==> config.mk <==
export PLATFORM = asap7
export DESIGN_NAME = argmax_classifier_flat
export DESIGN_NICKNAME = d
export VERILOG_FILES = /design/src/rtl/neural_pkg.sv /design/src/rtl/argmax_classifier_if.sv /design/src/rtl/argmax_compare.sv /design/src/rtl/argmax_classifier.sv /design/src/flat_wrapper.sv
export SDC_FILE = /design/constraint.sdc
export NUM_CORES = 1
export LEC_CHECK = 0
export BUFFER_PORTS_ARGS = -buffer_cell BUFx2_ASAP7_75t_R
export CELL_PAD_IN_SITES_DETAIL_PLACEMENT = 1
export CELL_PAD_IN_SITES_GLOBAL_PLACEMENT = 2
export CORE_ASPECT_RATIO = 0.5
export CORE_MARGIN = 1.2
export CORE_UTILIZATION = 43
export CORNER = BC
export CTS_CLUSTER_DIAMETER = 5
export DETAILED_ROUTE_END_ITERATION = 6
export PLACE_DENSITY = 0.85
export SLEW_MARGIN = 20
export SYNTH_ARGS = -nofsm -noshare
export SYNTH_HDL_FRONTEND = slang
export SYNTH_SLANG_ARGS = --single-unit
==> constraint.sdc <==
# times in ps, capacitances in fF
create_clock -name clock -period 914 [get_ports clock]
set_input_delay 137.1 -clock clock [delete_from_list [all_inputs] [get_ports clock]]
set_output_delay 137.1 -clock clock [all_outputs]
set_load 2 [all_outputs]
==> src/rtl/neural_pkg.sv <==
// Types and constants shared by the network stages: argmax FSM states, index-width helper, default datawidth.
package neural_pkg;

   localparam int DEFAULT_DATAWIDTH = 16;

   typedef enum logic [1:0] {
      IDLE = 2'd0,
      SCAN = 2'd1,
      DONE = 2'd2
   } argmax_state_t;

   // A single-class vector still needs a 1-bit index port.
   function automatic int index_width(input int n);
      return (n > 1) ? $clog2(n) : 1;
   endfunction

endpackage

==> src/rtl/argmax_classifier_if.sv <==
// Vector-in / class-out handshake bundle for argmax_classifier; class_score exists only with ARGMAX_SCORE_EN.
interface argmax_classifier_if #(
   parameter int DATAWIDTH     = neural_pkg::DEFAULT_DATAWIDTH,
   parameter int INPUT_NEURONS = 10
);
   localparam int INDEX_WIDTH = neural_pkg::index_width(INPUT_NEURONS);

   logic [DATAWIDTH*INPUT_NEURONS-1:0] input_data;
   logic                               in_valid;
   logic                               in_ready;
   logic [INDEX_WIDTH-1:0]             class_index;
   logic                               out_valid;
   logic                               out_ready;
`ifdef ARGMAX_SCORE_EN
   logic [DATAWIDTH-1:0]               class_score;
`endif

   modport master (
      output input_data, in_valid, out_ready,
      input  in_ready, class_index, out_valid
`ifdef ARGMAX_SCORE_EN
      , class_score
`endif
   );

   modport slave (
      input  input_data, in_valid, out_ready,
      output in_ready, class_index, out_valid
`ifdef ARGMAX_SCORE_EN
      , class_score
`endif
   );

endinterface

==> src/rtl/argmax_compare.sv <==
// Combinational argmax step: candidate replaces the running best only when strictly greater (signed).
module argmax_compare
   import neural_pkg::*;
#(
   parameter int DATAWIDTH   = DEFAULT_DATAWIDTH,
   parameter int INDEX_WIDTH = 4
) (
   input  logic signed [DATAWIDTH-1:0]   cand,
   input  logic        [INDEX_WIDTH-1:0] cand_idx,
   input  logic signed [DATAWIDTH-1:0]   best,
   input  logic        [INDEX_WIDTH-1:0] best_idx,
   output logic signed [DATAWIDTH-1:0]   next_best,
   output logic        [INDEX_WIDTH-1:0] next_idx
);

   // Strict compare keeps the earlier index on ties.
   always_comb begin
      next_best = best;
      next_idx  = best_idx;
      if (cand > best) begin
         next_best = cand;
         next_idx  = cand_idx;
      end
   end

endmodule

==> src/rtl/argmax_classifier.sv <==
// argmax_classifier: latches a packed score vector, scans one element per cycle for the signed max (ties -> lowest index); out_valid INPUT_NEURONS-1 cycles after accept.
// Result held until out_ready; next vector accepted only after handoff. ARGMAX_SCORE_EN adds the class_score output.
module argmax_classifier
   import neural_pkg::*;
#(
   parameter int DATAWIDTH     = DEFAULT_DATAWIDTH,
   parameter int INPUT_NEURONS = 10
) (
   input  logic          clock,
   input  logic          reset,
   argmax_classifier_if.slave bus
);

   localparam int INDEX_WIDTH = index_width(INPUT_NEURONS);
   localparam int VEC_WIDTH   = DATAWIDTH * INPUT_NEURONS;
   localparam logic [INDEX_WIDTH-1:0] LAST_IDX = INDEX_WIDTH'(INPUT_NEURONS - 1);

   argmax_state_t state, state_nxt;

   logic [VEC_WIDTH-1:0]          vec;
   logic signed [DATAWIDTH-1:0]   best;
   logic signed [DATAWIDTH-1:0]   cand;
   logic signed [DATAWIDTH-1:0]   next_best;
   logic [INDEX_WIDTH-1:0]        best_idx;
   logic [INDEX_WIDTH-1:0]        next_idx;
   logic [INDEX_WIDTH-1:0]        idx;
   logic                          in_ready_c;
   logic                          out_valid_c;
   logic                          accept;

   always_ff @(posedge clock or posedge reset) begin
      if (reset) state <= IDLE;
      else       state <= state_nxt;
   end

   always_comb begin
      state_nxt   = state;
      in_ready_c  = 1'b0;
      out_valid_c = 1'b0;
      case (state)
         IDLE: begin
            in_ready_c = 1'b1;
            if (bus.in_valid) state_nxt = (INPUT_NEURONS == 1) ? DONE : SCAN;
         end
         SCAN: begin
            if (idx == LAST_IDX) state_nxt = DONE;
         end
         DONE: begin
            out_valid_c = 1'b1;
            if (bus.out_ready) state_nxt = IDLE;
         end
         default: state_nxt = IDLE;
      endcase
   end

   assign accept = in_ready_c & bus.in_valid;
   assign cand   = vec[idx*DATAWIDTH +: DATAWIDTH];

   argmax_compare #(
      .DATAWIDTH   (DATAWIDTH),
      .INDEX_WIDTH (INDEX_WIDTH)
   ) u_compare (
      .cand      (cand),
      .cand_idx  (idx),
      .best      (best),
      .best_idx  (best_idx),
      .next_best (next_best),
      .next_idx  (next_idx)
   );

   // Element 0 seeds the running best, so the scan starts at index 1.
   always_ff @(posedge clock or posedge reset) begin
      if (reset) begin
         vec      <= '0;
         best     <= '0;
         best_idx <= '0;
         idx      <= '0;
      end else if (accept) begin
         vec      <= bus.input_data;
         best     <= bus.input_data[DATAWIDTH-1:0];
         best_idx <= '0;
         idx      <= INDEX_WIDTH'(1);
      end else if (state == SCAN) begin
         best     <= next_best;
         best_idx <= next_idx;
         idx      <= idx + 1'b1;
      end
   end

   assign bus.in_ready    = in_ready_c;
   assign bus.out_valid   = out_valid_c;
   assign bus.class_index = best_idx;
`ifdef ARGMAX_SCORE_EN
   assign bus.class_score = best;
`endif

endmodule
==> src/flat_wrapper.sv <==
// flat-port wrapper written by rule: the top's interface ports become plain ports
module argmax_classifier_flat import neural_pkg::*;
#(
   parameter int DATAWIDTH     = DEFAULT_DATAWIDTH,
   parameter int INPUT_NEURONS = 10
)
  (clock, reset, bus_input_data, bus_in_valid, bus_out_ready, bus_in_ready, bus_class_index, bus_out_valid);
  argmax_classifier_if #(.DATAWIDTH(DATAWIDTH), .INPUT_NEURONS(INPUT_NEURONS)) bus_i ();
  input  logic clock;
  input  logic reset;
  input wire logic [$bits(bus_i.input_data)-1:0] bus_input_data;
  input wire logic [$bits(bus_i.in_valid)-1:0] bus_in_valid;
  input wire logic [$bits(bus_i.out_ready)-1:0] bus_out_ready;
  output wire logic [$bits(bus_i.in_ready)-1:0] bus_in_ready;
  output wire logic [$bits(bus_i.class_index)-1:0] bus_class_index;
  output wire logic [$bits(bus_i.out_valid)-1:0] bus_out_valid;
  assign bus_i.input_data = bus_input_data;
  assign bus_i.in_valid = bus_in_valid;
  assign bus_i.out_ready = bus_out_ready;
  assign bus_in_ready = bus_i.in_ready;
  assign bus_class_index = bus_i.class_index;
  assign bus_out_valid = bus_i.out_valid;
  argmax_classifier #(.DATAWIDTH(DATAWIDTH), .INPUT_NEURONS(INPUT_NEURONS)) u_core (.clock(clock), .reset(reset), .bus(bus_i));
endmodule
==> asap7_excerpts/config.mk <==
# Excerpt of asap7/config.mk
# A value set with ?= is a default, which the design's own settings replace.
export DONT_USE_CELLS          = *x1p*_ASAP7* *xp*_ASAP7*
export DONT_USE_CELLS          += SDF* ICG*
export PLACE_DENSITY ?= 0.60
export MIN_ROUTING_LAYER       ?= M2
export MIN_CLK_ROUTING_LAYER   ?= M4
export MAX_ROUTING_LAYER       ?= M7
==> asap7_excerpts/tech.lef <==
# Excerpt of asap7/lef/asap7_tech_1x_201209.lef
LAYER M2
  TYPE ROUTING ;
  DIRECTION HORIZONTAL ;
  WIDTH 0.018 ;
  PITCH 0.045 0.036 ;
END M2
LAYER M3
  TYPE ROUTING ;
  DIRECTION VERTICAL ;
  PITCH 0.036 ;
  WIDTH 0.018 ;
END M3
LAYER M4
  TYPE ROUTING ;
  DIRECTION HORIZONTAL ;
  PITCH 0.048 ;
  WIDTH 0.024 ;
END M4
LAYER M5
  TYPE ROUTING ;
  DIRECTION VERTICAL ;
  PITCH 0.048 ;
  WIDTH 0.024 ;
END M5
LAYER M6
  TYPE ROUTING ;
  DIRECTION HORIZONTAL ;
  PITCH 0.064 ;
  WIDTH 0.032 ;
END M6
LAYER M7
  TYPE ROUTING ;
  DIRECTION VERTICAL ;
  PITCH 0.064 ;
  WIDTH 0.032 ;
  TYPE ROUTING ;
  DIRECTION VERTICAL ;
END M7
# Excerpt of asap7/lef/asap7sc7p5t_28_R_1x_220121a.lef
SITE asap7sc7p5t
  CLASS CORE ;
  SIZE 0.054 BY 0.270 ;
END asap7sc7p5t
==> asap7_excerpts/setRC.tcl <==
# Excerpt of asap7/setRC.tcl
# Resistance in kohm and capacitance in fF, per um of wire. Final timing uses extracted values instead.
set_layer_rc -layer M2 -resistance 4.62311E-02 -capacitance 1.84542E-01
set_layer_rc -layer M3 -resistance 3.63251E-02 -capacitance 1.53955E-01
set_layer_rc -layer M4 -resistance 2.03083E-02 -capacitance 1.89434E-01
set_layer_rc -layer M5 -resistance 1.93005E-02 -capacitance 1.71593E-01
set_layer_rc -layer M6 -resistance 1.18619E-02 -capacitance 1.76146E-01
set_layer_rc -layer M7 -resistance 1.25311E-02 -capacitance 1.47030E-01
set_wire_rc -signal -resistance 3.23151E-02 -capacitance 1.73323E-01
set_wire_rc -clock -resistance 5.13971E-02 -capacitance 1.44549E-01
==> asap7_excerpts/cells.lib <==
/* Excerpt of the cell library that the flow read, with its values unchanged. It holds, for a
   selection of cell families, the type with the most total area after synthesis (run 1). Some cells
   of the worst setup path after layout (run 1) are included. Delay tables are given for some arcs
   of that path, cut to the rows and columns near its slews and loads. Of an arc's conditions, only
   those that set its delay on the path are kept. The other tables are samples, cut to their first
   index points. Units and nominal conditions, the same in each file, are given once. Other cells,
   attributes and tables are omitted. */
/* asap7/lib/NLDM/asap7sc7p5t_AO_RVT_FF_nldm_211120.lib.gz */
library (asap7sc7p5t_AO_RVT_FF_nldm_211120) {
  delay_model : table_lookup;
  capacitive_load_unit (1,ff);
  leakage_power_unit : "1pW";
  time_unit : "1ps";
  voltage_unit : "1V";
  input_threshold_pct_fall : 50;
  input_threshold_pct_rise : 50;
  nom_temperature : 0;
  nom_voltage : 0.77;
  output_threshold_pct_fall : 50;
  output_threshold_pct_rise : 50;
  slew_lower_threshold_pct_fall : 10;
  slew_lower_threshold_pct_rise : 10;
  slew_upper_threshold_pct_fall : 90;
  slew_upper_threshold_pct_rise : 90;
  operating_conditions (PVT_0P77V_0C) {
    process : 1;
    temperature : 0;
    voltage : 0.77;
  }
  lu_table_template (delay_template_7x7_x1) {
    variable_1 : input_net_transition;
    variable_2 : total_output_net_capacitance;
  }
  cell (AO21x1_ASAP7_75t_R) {
    area : 0.08748;
    leakage_power () {
      value : 82.0151;
    }
    pin (Y) {
      direction : output;
      function : "(A1 * A2) + (B)";
      max_capacitance : 46.08;
    }
    pin (A1) {
      direction : input;
      capacitance : 0.620008;
    }
    pin (A2) {
      direction : input;
      capacitance : 0.634173;
    }
    pin (B) {
      direction : input;
      capacitance : 0.634463;
    }
  }
  cell (AOI221x1_ASAP7_75t_R) {
    area : 0.20412;
    pin (Y) {
      direction : output;
      function : "(!A1 * !B1 * !C) + (!A1 * !B2 * !C) + (!A2 * !B1 * !C) + (!A2 * !B2 * !C)";
      max_capacitance : 46.08;
      timing () {
        related_pin : "B1";
        timing_sense : negative_unate;
        timing_type : combinational;
        when : "(A1 * !A2 * B2 * !C)";
        cell_fall (delay_template_7x7_x1) {
          index_1 ("5, 10, 20, 40");
          index_2 ("5.76, 11.52, 23.04");
          values ( \
            "30.6818, 53.6528, 99.5504", \
            "32.2465, 55.2002, 101.106", \
            "35.0659, 58.0405, 103.919", \
            "41.1277, 64.1905, 109.89" \
          );
        }
      }
    }
    pin (A1) {
      direction : input;
      capacitance : 0.975663;
    }
    pin (A2) {
      direction : input;
      capacitance : 0.929709;
    }
    pin (B1) {
      direction : input;
      capacitance : 0.978058;
    }
    pin (B2) {
      direction : input;
      capacitance : 0.937198;
    }
    pin (C) {
      direction : input;
      capacitance : 0.953341;
    }
  }
}
/* asap7/lib/NLDM/asap7sc7p5t_INVBUF_RVT_FF_nldm_220122.lib.gz */
library (asap7sc7p5t_INVBUF_RVT_FF_nldm_211120) {
  lu_table_template (delay_template_7x7_x1) {
    variable_1 : input_net_transition;
    variable_2 : total_output_net_capacitance;
  }
  cell (BUFx3_ASAP7_75t_R) {
    area : 0.08748;
    pin (Y) {
      direction : output;
      function : "A";
      max_capacitance : 92.16;
      timing () {
        related_pin : "A";
        timing_sense : positive_unate;
        timing_type : combinational;
        cell_fall (delay_template_7x7_x1) {
          index_1 ("80, 160, 320");
          index_2 ("23.04, 46.08, 92.16");
          values ( \
            "47.0131, 64.9496, 100.498", \
            "56.6964, 74.5096, 110.114", \
            "71.0156, 88.8578, 124.479" \
          );
        }
      }
    }
    pin (A) {
      direction : input;
      capacitance : 0.693513;
    }
  }
}
/* asap7/lib/NLDM/asap7sc7p5t_OA_RVT_FF_nldm_211120.lib.gz */
library (asap7sc7p5t_OA_RVT_FF_nldm_211120) {
  lu_table_template (delay_template_7x7_x1) {
    variable_1 : input_net_transition;
    variable_2 : total_output_net_capacitance;
  }
  power_lut_template (power_template_7x7_x1) {
    variable_1 : input_transition_time;
    variable_2 : total_output_net_capacitance;
  }
  cell (OA21x2_ASAP7_75t_R) {
    area : 0.10206;
    leakage_power () {
      value : 118.393;
    }
    pin (Y) {
      direction : output;
      function : "(A1 * B) + (A2 * B)";
      max_capacitance : 92.16;
      internal_power () {
        related_pin : "B";
        when : "(!A1 * A2)";
        rise_power (power_template_7x7_x1) {
          index_1 ("5, 10, 20");
          index_2 ("1.44, 2.88");
          values ( \
            "0.2211, 0.231332", \
            "0.215092, 0.224645", \
            "0.210249, 0.217085" \
          );
        }
      }
    }
    pin (A1) {
      direction : input;
      capacitance : 0.618357;
    }
    pin (A2) {
      direction : input;
      capacitance : 0.64849;
    }
    pin (B) {
      direction : input;
      capacitance : 0.636321;
    }
  }
  cell (OAI22x1_ASAP7_75t_R) {
    area : 0.1458;
    pin (Y) {
      direction : output;
      function : "(!A1 * !A2) + (!B1 * !B2)";
      max_capacitance : 46.08;
      timing () {
        related_pin : "B1";
        timing_sense : negative_unate;
        timing_type : combinational;
        when : "(A1 * A2 * !B2)";
        cell_rise (delay_template_7x7_x1) {
          index_1 ("10, 20");
          index_2 ("2.88, 5.76, 11.52");
          values ( \
            "15.8606, 23.193, 37.9026", \
            "18.1812, 25.6283, 40.3101" \
          );
        }
      }
    }
    pin (A1) {
      direction : input;
      capacitance : 1.19764;
    }
    pin (A2) {
      direction : input;
      capacitance : 1.33519;
    }
    pin (B1) {
      direction : input;
      capacitance : 1.10439;
    }
    pin (B2) {
      direction : input;
      capacitance : 1.24926;
    }
  }
}
/* asap7/lib/NLDM/asap7sc7p5t_SIMPLE_RVT_FF_nldm_211120.lib.gz */
library (asap7sc7p5t_SIMPLE_RVT_FF_nldm_250407) {
  lu_table_template (delay_template_7x7) {
    variable_1 : input_net_transition;
    variable_2 : total_output_net_capacitance;
  }
  cell (AND2x2_ASAP7_75t_R) {
    area : 0.08748;
    cell_leakage_power : 91.3895;
    leakage_power () {
      value : 91.3895;
    }
    pin (Y) {
      direction : output;
      function : "(A * B)";
      max_capacitance : 92.16;
      timing () {
        related_pin : "A";
        timing_sense : positive_unate;
        timing_type : combinational;
        cell_fall (delay_template_7x7) {
          index_1 ("80, 160");
          index_2 ("1.44, 2.88, 5.76");
          values ( \
            "32.54, 35.0937, 39.1746", \
            "43.3031, 46.1448, 50.5439" \
          );
        }
      }
    }
    pin (A) {
      direction : input;
      capacitance : 0.565527;
    }
    pin (B) {
      direction : input;
      capacitance : 0.577011;
    }
  }
  cell (NAND2x1_ASAP7_75t_R) {
    area : 0.08748;
    cell_leakage_power : 73.0228;
    leakage_power () {
      value : 73.0228;
    }
    pin (Y) {
      direction : output;
      function : "(!A) + (!B)";
      max_capacitance : 46.08;
    }
    pin (A) {
      direction : input;
      capacitance : 1.07898;
    }
    pin (B) {
      direction : input;
      capacitance : 1.08055;
    }
  }
  cell (XNOR2x2_ASAP7_75t_R) {
    area : 0.16038;
    pin (Y) {
      direction : output;
      function : "(A * B) + (!A * !B)";
      max_capacitance : 92.16;
      timing () {
        related_pin : "B";
        timing_sense : non_unate;
        timing_type : combinational;
        cell_rise (delay_template_7x7) {
          index_1 ("10, 20, 40, 80");
          index_2 ("1.44, 2.88");
          values ( \
            "21.748, 24.0141", \
            "24.3823, 26.647", \
            "27.984, 30.251", \
            "33.1852, 35.4639" \
          );
        }
      }
    }
    pin (A) {
      direction : input;
      capacitance : 1.08224;
    }
    pin (B) {
      direction : input;
      capacitance : 1.01434;
    }
  }
}
/* asap7/lib/NLDM/asap7sc7p5t_SEQ_RVT_FF_nldm_220123.lib */
library (asap7sc7p5t_SEQ_RVT_FF_nldm_220123) {
  lu_table_template (delay_template_7x7) {
    variable_1 : input_net_transition;
    variable_2 : total_output_net_capacitance;
  }
  power_lut_template (passive_power_template_7x1) {
    variable_1 : input_transition_time;
  }
  cell (DFFASRHQNx1_ASAP7_75t_R) {
    area : 0.37908;
    leakage_power () {
      value : 190.671;
    }
    pin (QN) {
      direction : output;
      function : "IQN";
      max_capacitance : 46.08;
      timing () {
        related_pin : "CLK";
        timing_sense : non_unate;
        timing_type : rising_edge;
        cell_fall (delay_template_7x7) {
          index_1 ("10, 20");
          index_2 ("11.52, 23.04");
          values ( \
            "73.4601, 101.169", \
            "76.2625, 103.966" \
          );
        }
      }
    }
    pin (CLK) {
      direction : input;
      capacitance : 0.503152;
      internal_power () {
        when : "(!D * !RESETN * !SETN * !QN)";
        rise_power (passive_power_template_7x1) {
          index_1 ("5, 10, 20");
          values ( \
            "0.3345, 0.32966, 0.324972" \
          );
        }
      }
    }
    pin (D) {
      direction : input;
      capacitance : 0.623429;
    }
    pin (RESETN) {
      direction : input;
      capacitance : 0.802909;
    }
    pin (SETN) {
      direction : input;
      capacitance : 1.16446;
    }
    ff (IQN,IQNN) {
      clear : "!SETN";
      clocked_on : "CLK";
      next_state : "!D";
      preset : "!RESETN";
    }
  }
}
# The excerpt's cells in the synthesized netlist (run 1)
# synth_cells_by_type
cell,count,total_area_um2
DFFASRHQNx1,186,70.509
OA21x2,152,15.513
NAND2x1,151,13.209
AND2x2,93,8.136
AO21x1,87,7.611
XNOR2x2,13,2.085
OAI22x1,7,1.021
BUFx3,7,0.612
AOI221x1,1,0.204
types not in the excerpt (30),279,28.927
total,976,147.827

# Cell delays on the worst setup path of the routed design (run 1)
# Loads are pin plus wire capacitance. Wire resistance can move a delay away from a plain table lookup.
# layout_path_start
path_type,register to register
launch_clk_at_ps,60.6
# layout_path_arcs
cell,arc,edge_in_out,wire_delay_in_ps,input_transition_ps,load_cap_fF,cell_delay_ps
DFFASRHQNx1,CLK to QN,rise to fall,0.0,12.3,13.30,77.0
BUFx3,A to Y,fall to fall,2.9,80.4,61.49,57.4
AND2x2,A to Y,fall to fall,33.5,154.1,1.00,41.6
AO21x1,B to Y,fall to fall,0.1,10.6,0.74,16.3
AO221x1,B1 to Y,fall to fall,0.1,8.3,2.08,24.0
OAI22x1,B1 to Y,fall to rise,0.5,17.2,4.48,21.3
XNOR2x2,B to Y,rise to rise,1.1,39.0,1.01,27.1
AOI211x1,B to Y,rise to fall,0.1,8.2,3.05,13.0
OAI21x1,B to Y,fall to rise,0.3,37.8,1.80,12.9
AOI221x1,B1 to Y,rise to fall,0.1,16.6,16.75,76.5
OA211x2,A2 to Y,fall to fall,3.0,166.0,1.16,52.9
AOI211x1,B to Y,fall to rise,0.1,13.7,0.89,11.9
# layout_capture
t_arrival_ps,534.3
required_ps,955.8
slack_ps,421.5

==> flow_metrics.py, run 1 <==
metrics = {
    "cts": {
        "clockRootBuffer": "BUFx8",
        "cts_buffers": 17,
        "clock_path_buffers": 2,
        "cts_hold_repair.buffers": 0,
        "cts_tree": "built",
        "clock-sinks": 186,
        "clock_latency_ps": 65,
        "post_cts_resized": 0,
        "cts.clk_slew.worst_paths_ps": 12,
        "cts_max_level": 4,
        "post_cts.repair.setup_buffers": 0,
    },
    "placement": {
        "dp.cells": 1387,
        "port_buffers": 169,
        "hpwlAfterDp_um": 2870,
        "place.gp.congestion": 0.6017,
    },
    "critical_path": {
        "cpPeakStageDelay_ps": 77,
        "startpoint_type": "flip-flop",
        "worstSetupEndpointType": "flip-flop",
        "cp_num_buf_inv": 1,
        "path_cells": "BUFx3 > AND2x2 > AO21x1 > AO221x1 > OAI22x1 > XNOR2x2 > AOI211x1 > OAI21x1 > AOI221x1 > OA211x2 > AOI211x1",
        "arrival_ps": 534,
        "critPathMaxFanout": 72,
        "cpMaxStageDelayCell": "DFFASRHQNx1",
        "crit_top_cell": "AOI211x1",
        "critPathKind": "flip-flop to flip-flop",
        "critical-path-top-delay-family": "compound AO/OA/AOI/OAI gates",
        "crit_required_ps": 956,
    },
    "timing": {
        "timing.fmax_mhz": 2030,
        "rsz0062_at_grt": "false",
        "maxSlewViolCount": 0,
        "setup_viol": 0,
        "period_needed_ps": 492.5,
        "max_slew_margin": 0.4615,
        "post-route-period-util": 0.5388,
        "hold_viol_final": 0,
        "hold_ws_ps": 39.83,
        "tightest_slew_ps": 172.3,
        "clock_skew_ps": 8.637,
        "fin_tns_setup_ps": 0,
    },
    "logic_synthesis": {
        "syn_inst": 976,
        "yosys_warnings": 1,
        "synth.area.top_cells": "DFFASRHQNx1, OA21x2, NAND2x1",
        "synth_common_cells": "DFFASRHQNx1, OA21x2, NAND2x1",
        "synth_most_common_cell": "DFFASRHQNx1",
        "netlist.area_leader.share": 0.4770,
        "ys_ff_latch": 186,
        "syn_avg_cell_area_um2": 0.1515,
        "yosysUniqueCellTypes": 39,
        "ys.flop_type": "DFFASRHQNx1",
        "seq_area_frac_synth": 0.4770,
        "syn-cell-area_um2": 147.8,
        "async_flop_share": 1.000,
        "synth_top_area_cell": "DFFASRHQNx1",
    },
    "route": {
        "routedWlPerCell_um": 2.770,
        "drcViolationCount": 0,
        "via_per_inst": 7.545,
        "first_pass_iters": 4,
        "m2Wirelength_um": 1534,
        "drt_wl_total_um": 3942,
        "drtIter0Drc": 310,
        "m4_length_um": 430,
        "wl_m3_um": 1797,
        "ant_nets": 0,
        "num_vias": 10740,
    },
    "finish": {
        "layout.nets": 1454,
        "drive_gt1_frac": 0.4040,
        "antenna_cells": 0,
        "syn_to_final_growth_pct": 18.76,
        "finalNonFillerCells": 1423,
        "multiInputGateArea_um2": 69.84,
        "fill_cells": 2249,
        "ff_latch_area_um2": 70.51,
    },
    "die": {
        "die_area_um2": 443.9,
        "rows": 48,
        "start_util": 0.4364,
        "core_um2": 338.7,
        "die_w_um": 28.62,
        "die_y_um": 15.51,
        "pin_count": 170,
    },
    "power_and_ir_drop": {
        "peakVddDrop_mv": 3.389,
        "power_density_nw_per_um2": 12100,
        "p_leak_nw": 90.25,
    },
    "run": {
        "max_cap_viol_count": 0,
    },
    "global_routing": {
        "grt_max_degree": 142,
        "grt-ovfl-total": 0,
        "grt_pass1_vias": 10070,
        "grt_use_total": 0.1062,
        "grt_pass1_wl_um": 5880,
    },
    "outcome": {
        "status": "finished clean",
    },
    "min_path": {
        "min_path_type": "flip-flop to flip-flop",
    },
}
## cell type report
| cell class | count | share of cell area |
|---|---|---|
| clock inverters | 11 | 0.008305 |
| well taps | 121 | 0.02010 |
| tie cells | 186 | 0.04634 |
| flip-flops and latches | 186 | 0.4016 |
| repair buffers | 180 | 0.08330 |
| multi-input cells | 682 | 0.3978 |
| inverters | 37 | 0.009551 |
| clock buffers | 20 | 0.03297 |
## power by group
group          internal [mW]  switching, mW  total [mW]
clock network          0.189          0.140       0.329
registers              0.547          0.127       0.674
logic                  0.604          0.517        1.12
total                   1.34          0.785        2.12
## state kept, by name, summed over array words and instances (netlist names)
register,count
u_core.vec,160
u_core.best,16
u_core.bus.class_index,4
u_core.idx,4
u_core.state,2
## worst register-to-register path, stage delays in order, from the launching register on
cell	delay, ps
DFFASRHQNx1	77
BUFx3	60
AND2x2	75
AO21x1	16
AO221x1	24
OAI22x1	22
XNOR2x2	28
AOI211x1	13
OAI21x1	13
AOI221x1	77
OA211x2	56
AOI211x1	12
## cells in the final DEF (no fill, tap or decap), types with 7 or more instances in the layout
master / instances
AND2x2: 93
AND4x1: 12
AO211x2: 8
AO21x1: 87
AO221x1: 17
AO22x1: 13
AO32x1: 11
AOI21x1: 14
BUFx16f: 21
BUFx2: 170
DFFASRHQNx1: 186
INVx1: 34
NAND2x1: 150
NOR2x1: 31
OA211x2: 20
OA21x2: 152
OA22x2: 9
OAI22x1: 7
OR3x1: 10
TIEHIx1: 186
XNOR2x2: 13
## path summary, 6_finish.rpt
| check | from | endpoint | slack [ps] | cells past startpoint |
|---|---|---|---|---|
| setup / recovery | u_core.idx[0] | u_core.bus.class_index[2] | 421 | 11 |
| hold / removal | u_core.vec[156] | u_core.vec[156] | 40 | 1 |
| setup reg to reg | u_core.idx[0] | u_core.bus.class_index[2] | 421 | 11 |
| hold reg to reg | u_core.vec[156] | u_core.vec[156] | 40 | 1 |
| max in group asynchronous | reset | u_core.vec[24] | 700 | 3 |
| min in group asynchronous | reset | u_core.vec[107] | 84 | 2 |
## per-layer routing
layer	track usage	share of wire
M5	0.03446	0.046
M3	0.1958	0.46
M4	0.03788	0.11
M2	0.2553	0.39
M6	0	0
M7	0	0
## through the flow
stage	cell area, µm²	utilization	power [mW]	setup slack, ps
floorplan	155.9	-	1.657	425.9
global placement	166.7	0.4922	1.763	431.9
detailed placement	166.7	0.4922	1.780	416.9
CTS	174.0	0.5136	2.108	413.2
global route	175.6	0.5183	2.187	404.7
finish	175.6	0.5183	2.125	421.5
## logic make-up (layout without fill, tap and decap cells)
family | Yosys count | after routing | synth area share
other cells | 1 | 186 | 0.0002959
simple gates | 312 | 312 | 0.1887
fa+ha+maj | 5 | 5 | 0.004438
buf+inv | 107 | 248 | 0.05070
flops | 186 | 186 | 0.4770
xor+xnor | 14 | 14 | 0.01529
compound gates | 351 | 351 | 0.2636
Power figures use the tool's default switching activity.
==> inputs of run 2 (changes only) <==
Settings changed: ABC_AREA set to 1, CORE_UTILIZATION 43 to 39, PLACE_DENSITY 0.85 to 0.79.
Clock period 914 ps to 500 ps, I/O delays scaled along.
==> run 2 against run 1 <==
  * Critical path depth up 3
  * Register-to-register slack worse by 360 ps
  * Clock-buffer cell count is 1 lower
  * Core utilization decreased by 4.4 points
  * Non-clock buffer count rose by 13
  * Die area rose by 19%
  * Critical path type unchanged
  * Largest power group unchanged
==> flow_metrics.py, run 2 <==
metrics = {
    "outcome": {
        "status": "finished clean",
    },
    "run": {
        "max_cap_viol_count": 0,
    },
    "cts": {
        "cts.clk_slew.worst_paths_ps": 17,
        "post_cts.repair.setup_buffers": 0,
        "cts_hold_repair.buffers": 0,
        "clock-sinks": 186,
        "clock_latency_ps": 66,
        "post_cts_resized": 0,
        "clock_path_buffers": 2,
        "clockRootBuffer": "BUFx8",
        "cts_buffers": 17,
        "cts_max_level": 4,
        "cts_tree": "built",
    },
    "route": {
        "ant_nets": 0,
        "drcViolationCount": 0,
        "first_pass_iters": 4,
        "drt_wl_total_um": 4394,
        "via_per_inst": 7.045,
        "m4_length_um": 373,
        "drtIter0Drc": 308,
        "routedWlPerCell_um": 2.637,
        "wl_m3_um": 1943,
        "m2Wirelength_um": 1894,
        "num_vias": 11740,
    },
    "power_and_ir_drop": {
        "p_leak_nw": 91.18,
        "peakVddDrop_mv": 6.466,
        "power_mw": 4.372,
        "power_density_nw_per_um2": 22780,
    },
    "logic_synthesis": {
        "syn_avg_cell_area_um2": 0.1354,
        "synth_top_area_cell": "DFFASRHQNx1",
        "netlist.area_leader.share": 0.4333,
        "syn_inst": 1202,
        "synthXorXnorAreaFrac": 0.02661,
        "synth_most_common_cell": "NOR2x1",
        "yosys.area_share.simple": 0.2519,
        "synth_comb_area_leader": "simple AND/OR/NAND/NOR gates",
        "yosysUniqueCellTypes": 27,
        "synth_compound_area_frac": 0.2149,
        "syn-cell-area_um2": 162.7,
        "async_flop_share": 1.000,
        "ys.flop_type": "DFFASRHQNx1",
        "synth.area.top_cells": "DFFASRHQNx1, NOR2x1, AO21x1",
        "seq_area_frac_synth": 0.4333,
        "ys_ff_latch": 186,
        "yosys_warnings": 1,
        "synth_common_cells": "NOR2x1, DFFASRHQNx1, AO21x1",
        "synth_fa_ha_area_frac": 0,
    },
    "global_routing": {
        "grt_use_total": 0.1012,
        "grt_max_degree": 111,
        "grt-ovfl-total": 0,
        "grt_pass1_wl_um": 6519,
        "grt_pass1_vias": 11130,
    },
    "timing": {
        "clock_skew_ps": 9.517,
        "max_slew_margin": 0.3167,
        "post-route-period-util": 0.8703,
        "tightest_slew_ps": 218.6,
        "setup_ws_ps": 64.87,
        "setup_viol": 0,
        "timing.fmax_mhz": 2298,
        "hold_viol_final": 0,
        "rsz0062_at_grt": "false",
        "fin_tns_setup_ps": 0,
        "maxSlewViolCount": 0,
        "period_needed_ps": 435.1,
    },
    "critical_path": {
        "startpoint_type": "flip-flop",
        "arrival_ps": 479,
        "cp-startpoint": "u_core.idx[0]",
        "reg2reg_slack_ps": 65,
        "worstSetupEndpointType": "flip-flop",
        "ff2ff_path_depth": 14,
        "reg2reg_to": "u_core.best[7]",
        "crit_required_ps": 544,
        "cp-endpoint": "u_core.best[7]",
        "critPathMaxFanout": 56,
        "critPathKind": "flip-flop to flip-flop",
        "regToRegStartpoint": "u_core.idx[0]",
    },
    "placement": {
        "hpwlAfterDp_um": 3370,
        "dpl-instance-area_um2": 182.9,
        "dp.cells": 1633,
        "place.gp.congestion": 0.5649,
        "port_buffers": 169,
        "pre_cts_slack_ps": 81.79,
    },
    "finish": {
        "antenna_cells": 0,
        "reg.largest.list": "u_core.vec: 160 flops, u_core.best: 16 flops",
        "regMostFlops": "u_core.vec",
        "drive_gt1_frac": 0.1974,
        "layout.nets": 1686,
        "largest_reg_flops": 160,
        "fin_area_um2": 191.9,
        "finalNonFillerCells": 1666,
        "final_common_cell": "NOR2x1",
        "syn_to_final_growth_pct": 17.96,
        "final_cell_mix": "NOR2x1, DFFASRHQNx1, TIEHIx1, AO21x1, BUFx2",
        "fill_cells": 2727,
    },
    "die": {
        "die_w_um": 31.29,
        "start_util": 0.4019,
        "rows": 52,
        "core_um2": 404.9,
        "die_y_um": 16.84,
        "die_area_um2": 527.0,
        "pin_count": 170,
    },
    "min_path": {
        "min_path_type": "input pin to flip-flop",
    },
}
[run 2: cell count changes in the layout (fill, tap and decap cells not counted), moves of 17 or more]
cell and delta:
OA211x2 -20, NOR2x1 +216, AOI21x1 +52, OAI21x1 +75, INVx1 +83, AND2x2 -56, OA21x2 -150, AO21x1 +98
XOR2x2 +27, NAND3x1 +17, AO221x1 -17, NAND2x1 -35
[run 2: layer usage]
metal,vias up,part of all wire,track usage
M7,-,0,0
M6,0,0,0
M5,2,0.041,0.02767
M4,159,0.085,0.03268
M3,621,0.44,0.1836
M2,6683,0.43,0.2544
M1,4272,-,-
[run 2: kinds of logic after synthesis]
kind of cell           Yosys count
buffers and inverters          197
other                            1
AND/OR/NAND/NOR                449
flip-flops                     186
AO/OA/AOI/OAI                  342
XOR/XNOR                        27
[run 2: stage by stage]
stage                     hold WS [ps]  utilization
after floorplan                  36.97            -
after global placement           38.46       0.4518
after detailed placement         38.54       0.4518
after CTS                        18.15       0.4733
after global routing             18.09       0.4741
final                            19.69       0.4741
[run 2: layout make-up]
cell class	count	area [µm²]	share of cell area
Tie cell	186	8.136	0.04239
Multi-Input combinational cell	818	80.41	0.4189
Clock buffer	19	5.774	0.03008
Clock inverter	13	2.945	0.01534
Sequential cell	186	70.51	0.3673
Inverter	120	5.351	0.02788
Tap cell	131	3.820	0.01990
Timing Repair Buffer	193	15.00	0.07816
[run 2: report_power, final]
| part | leakage (nW) | switching [mW] | internal (mW) |
|---|---|---|---|
| registers | 21.3 | 0.261 | 0.958 |
| clock network | 7.02 | 0.279 | 0.355 |
| logic | 62.9 | 1.45 | 1.06 |
[run 2: how the worst min path moves through the flow]
| stage | start | to | slack (ps) | cells past startpoint |
|---|---|---|---|---|
| 2_1_floorplan | u_core.bus.class_index[0] | u_core.bus.class_index[0] | 37 | 1 |
| 4_1_cts | bus_input_data[61] | u_core.vec[61] | 18 | 2 |
| 6_report | bus_input_data[38] | u_core.vec[38] | 20 | 2 |
| 3_3_place_gp | u_core.bus.class_index[1] | u_core.bus.class_index[1] | 38 | 1 |
| 3_5_place_dp | u_core.bus.class_index[2] | u_core.bus.class_index[2] | 39 | 1 |
| 5_1_grt | bus_input_data[38] | u_core.vec[38] | 18 | 2 |
[run 2: critical path: stages (launching register included)]
cell and delay (ps):
DFFASRHQNx1 59, BUFx6f 27, NAND2x1 68, OAI21x1 21, NOR2x1 16, OAI21x1 18, XOR2x2 26, NAND2x1 11
NOR2x1 13, NAND2x1 12, AOI21x1 10, OAI21x1 40, BUFx3 35, NAND3x1 11, NAND2x1 10
==> inputs of run 3 (changes only) <==
Settings changed: CAP_MARGIN set to 0, CORE_UTILIZATION 39 to 40, CTS_BUF_LIST set to BUFx8_ASAP7_75t_R, PLACE_DENSITY 0.79 to 0.81.
==> run 3 against run 2 <==
  * Die area is 2.2% lower
  * Routed wire length is 0.14% lower
  * Register-to-register slack hardly changed
  * Clock-buffer cell count is 1 lower
  * Clock skew is 3.3 ps lower
  * Flip-flop and latch count stayed put
  * Clock power is 37% lower
  * Total power is 5.5% lower
  * Critical endpoint is now u_core.best[3]
==> flow_metrics.py, run 3 (synthesis results as in run 2) <==
metrics = {
    "route": {
        "ant_nets": 0,
        "via_per_inst": 7.092,
        "drtIter0Drc": 354,
        "first_pass_iters": 3,
        "routedWlPerCell_um": 2.639,
        "drt_wl_total_um": 4388,
        "drcViolationCount": 0,
        "num_vias": 11790,
    },
    "finish": {
        "regMostFlops": "u_core.vec",
        "layout.nets": 1683,
        "finalNonFillerCells": 1663,
        "drive_gt1_frac": 0.1932,
        "reg.largest.list": "u_core.vec: 160 flops, u_core.best: 16 flops",
        "utilization": 0.4712,
        "antenna_cells": 0,
        "syn_to_final_growth_pct": 15.69,
        "final_cell_mix": "NOR2x1, DFFASRHQNx1, TIEHIx1, AO21x1, BUFx2",
        "final_common_cell": "NOR2x1",
        "largest_reg_flops": 160,
    },
    "min_path": {
        "min_path_type": "input pin to flip-flop",
    },
    "cts": {
        "clock_latency_ps": 53,
        "post_cts.repair.setup_buffers": 0,
        "clock-sinks": 186,
        "clockRootBuffer": "BUFx8",
        "cts_buffers": 17,
        "post_cts_resized": 0,
        "cts_hold_repair.buffers": 0,
        "clock_path_buffers": 2,
        "cts_tree": "built",
        "cts_max_level": 4,
        "cts.clk_slew.worst_paths_ps": 19,
    },
    "timing": {
        "fin_tns_setup_ps": 0,
        "setup_viol": 0,
        "timing.fmax_mhz": 2291,
        "rsz0062_at_grt": "false",
        "max_slew_margin": 0.4085,
        "maxSlewViolCount": 0,
        "clock_skew_ps": 6.250,
        "tightest_slew_ps": 189.3,
        "setup_ws_ps": 63.55,
        "hold_viol_final": 0,
        "post-route-period-util": 0.8729,
        "period_needed_ps": 436.4,
    },
    "placement": {
        "place.gp.congestion": 0.5861,
        "pre_cts_slack_ps": 77.01,
        "dp.cells": 1630,
        "port_buffers": 169,
        "hpwlAfterDp_um": 3362,
    },
    "power_and_ir_drop": {
        "peakVddDrop_mv": 4.935,
        "p_leak_nw": 87.53,
        "power_mw": 4.131,
        "power_density_nw_per_um2": 21950,
    },
    "global_routing": {
        "grt_max_degree": 94,
        "grt_pass1_wl_um": 6580,
        "grt-ovfl-total": 0,
        "grt_pass1_vias": 11130,
        "grt_use_total": 0.1035,
    },
    "die": {
        "die_area_um2": 515.3,
        "die_w_um": 30.92,
        "start_util": 0.4073,
        "die_y_um": 16.66,
        "rows": 52,
        "pin_count": 170,
        "core_um2": 399.6,
    },
    "critical_path": {
        "arrival_ps": 472,
        "critPathMaxFanout": 30,
        "critPathKind": "flip-flop to flip-flop",
        "worstSetupEndpointType": "flip-flop",
        "crit_required_ps": 535,
        "reg2reg_slack_ps": 64,
        "startpoint_type": "flip-flop",
    },
    "outcome": {
        "status": "finished clean",
    },
    "run": {
        "max_cap_viol_count": 0,
    },
}
run 3: cell count changes in the layout (fill, tap and decap cells not counted), moves of 2 or more:
cell          previous run  this run
BUFx12                   2         0
BUFx16f                 17         1
BUFx3                   17        15
BUFx8                    1        18
CKINVDCx5p33             2         4
CKINVDCx6p67             5         1
INVx1                  117       121
INVx5                    3         1
run 3: cell type report:
cell class | count | area (µm²)
Fill cell | 2708 | 211.3
Multi-Input combinational cell | 818 | 80.41
Sequential cell | 186 | 70.51
Timing Repair Buffer | 190 | 14.68
Tie cell | 186 | 8.136
Inverter | 120 | 5.351
Tap cell | 131 | 3.820
Clock buffer | 18 | 3.149
Clock inverter | 14 | 2.202
run 3: worst max-delay path, stage by stage, from the launching register on:
cell and delay, ps:
DFFASRHQNx1 56, BUFx3 35, NOR2x1 12, BUFx3 29, AOI21x1 16, NAND2x1 21, OAI21x1 11, OAI21x1 25
XOR2x2 30, NAND2x1 14, NOR2x1 15, NAND2x1 12, AOI21x1 10, OAI21x1 42, BUFx6f 30, NAND3x1 9
NAND2x1 9
run 3: report_power, final:
group          internal, mW  switching, mW
Clock                 0.179          0.222
Sequential            0.955          0.258
Combinational          1.06           1.45
run 3: stage by stage:
| stage | instance area, µm² | hold WS, ps |
|---|---|---|
| after CTS | 187.9 | 30.40 |
| after floorplan | 170.8 | 36.97 |
| after global placement | 182.6 | 38.67 |
| final | 188.3 | 32.04 |
| after global routing | 188.3 | 29.95 |
| after detailed placement | 182.6 | 38.61 |
run 3: per-layer routing:
metal / wire length, µm / GRT usage
M7: 0 / 0
M6: 0 / 0
M5: 178 / 0.02914
M4: 404 / 0.03350
M3: 1961 / 0.1903
M2: 1843 / 0.2562
run 3: final timing paths:
check | depth (start not counted) | startpoint | end
worst max-delay path | 16 | u_core.idx[0] | u_core.best[3]
worst min-delay path | 2 | bus_input_data[38] | u_core.vec[38]
worst max register to register | 16 | u_core.idx[0] | u_core.best[3]
worst min register to register | 1 | u_core.bus.class_index[1] | u_core.bus.class_index[1]
max in group asynchronous | 4 | reset | u_core.vec[33]
min in group asynchronous | 2 | reset | u_core.vec[39]
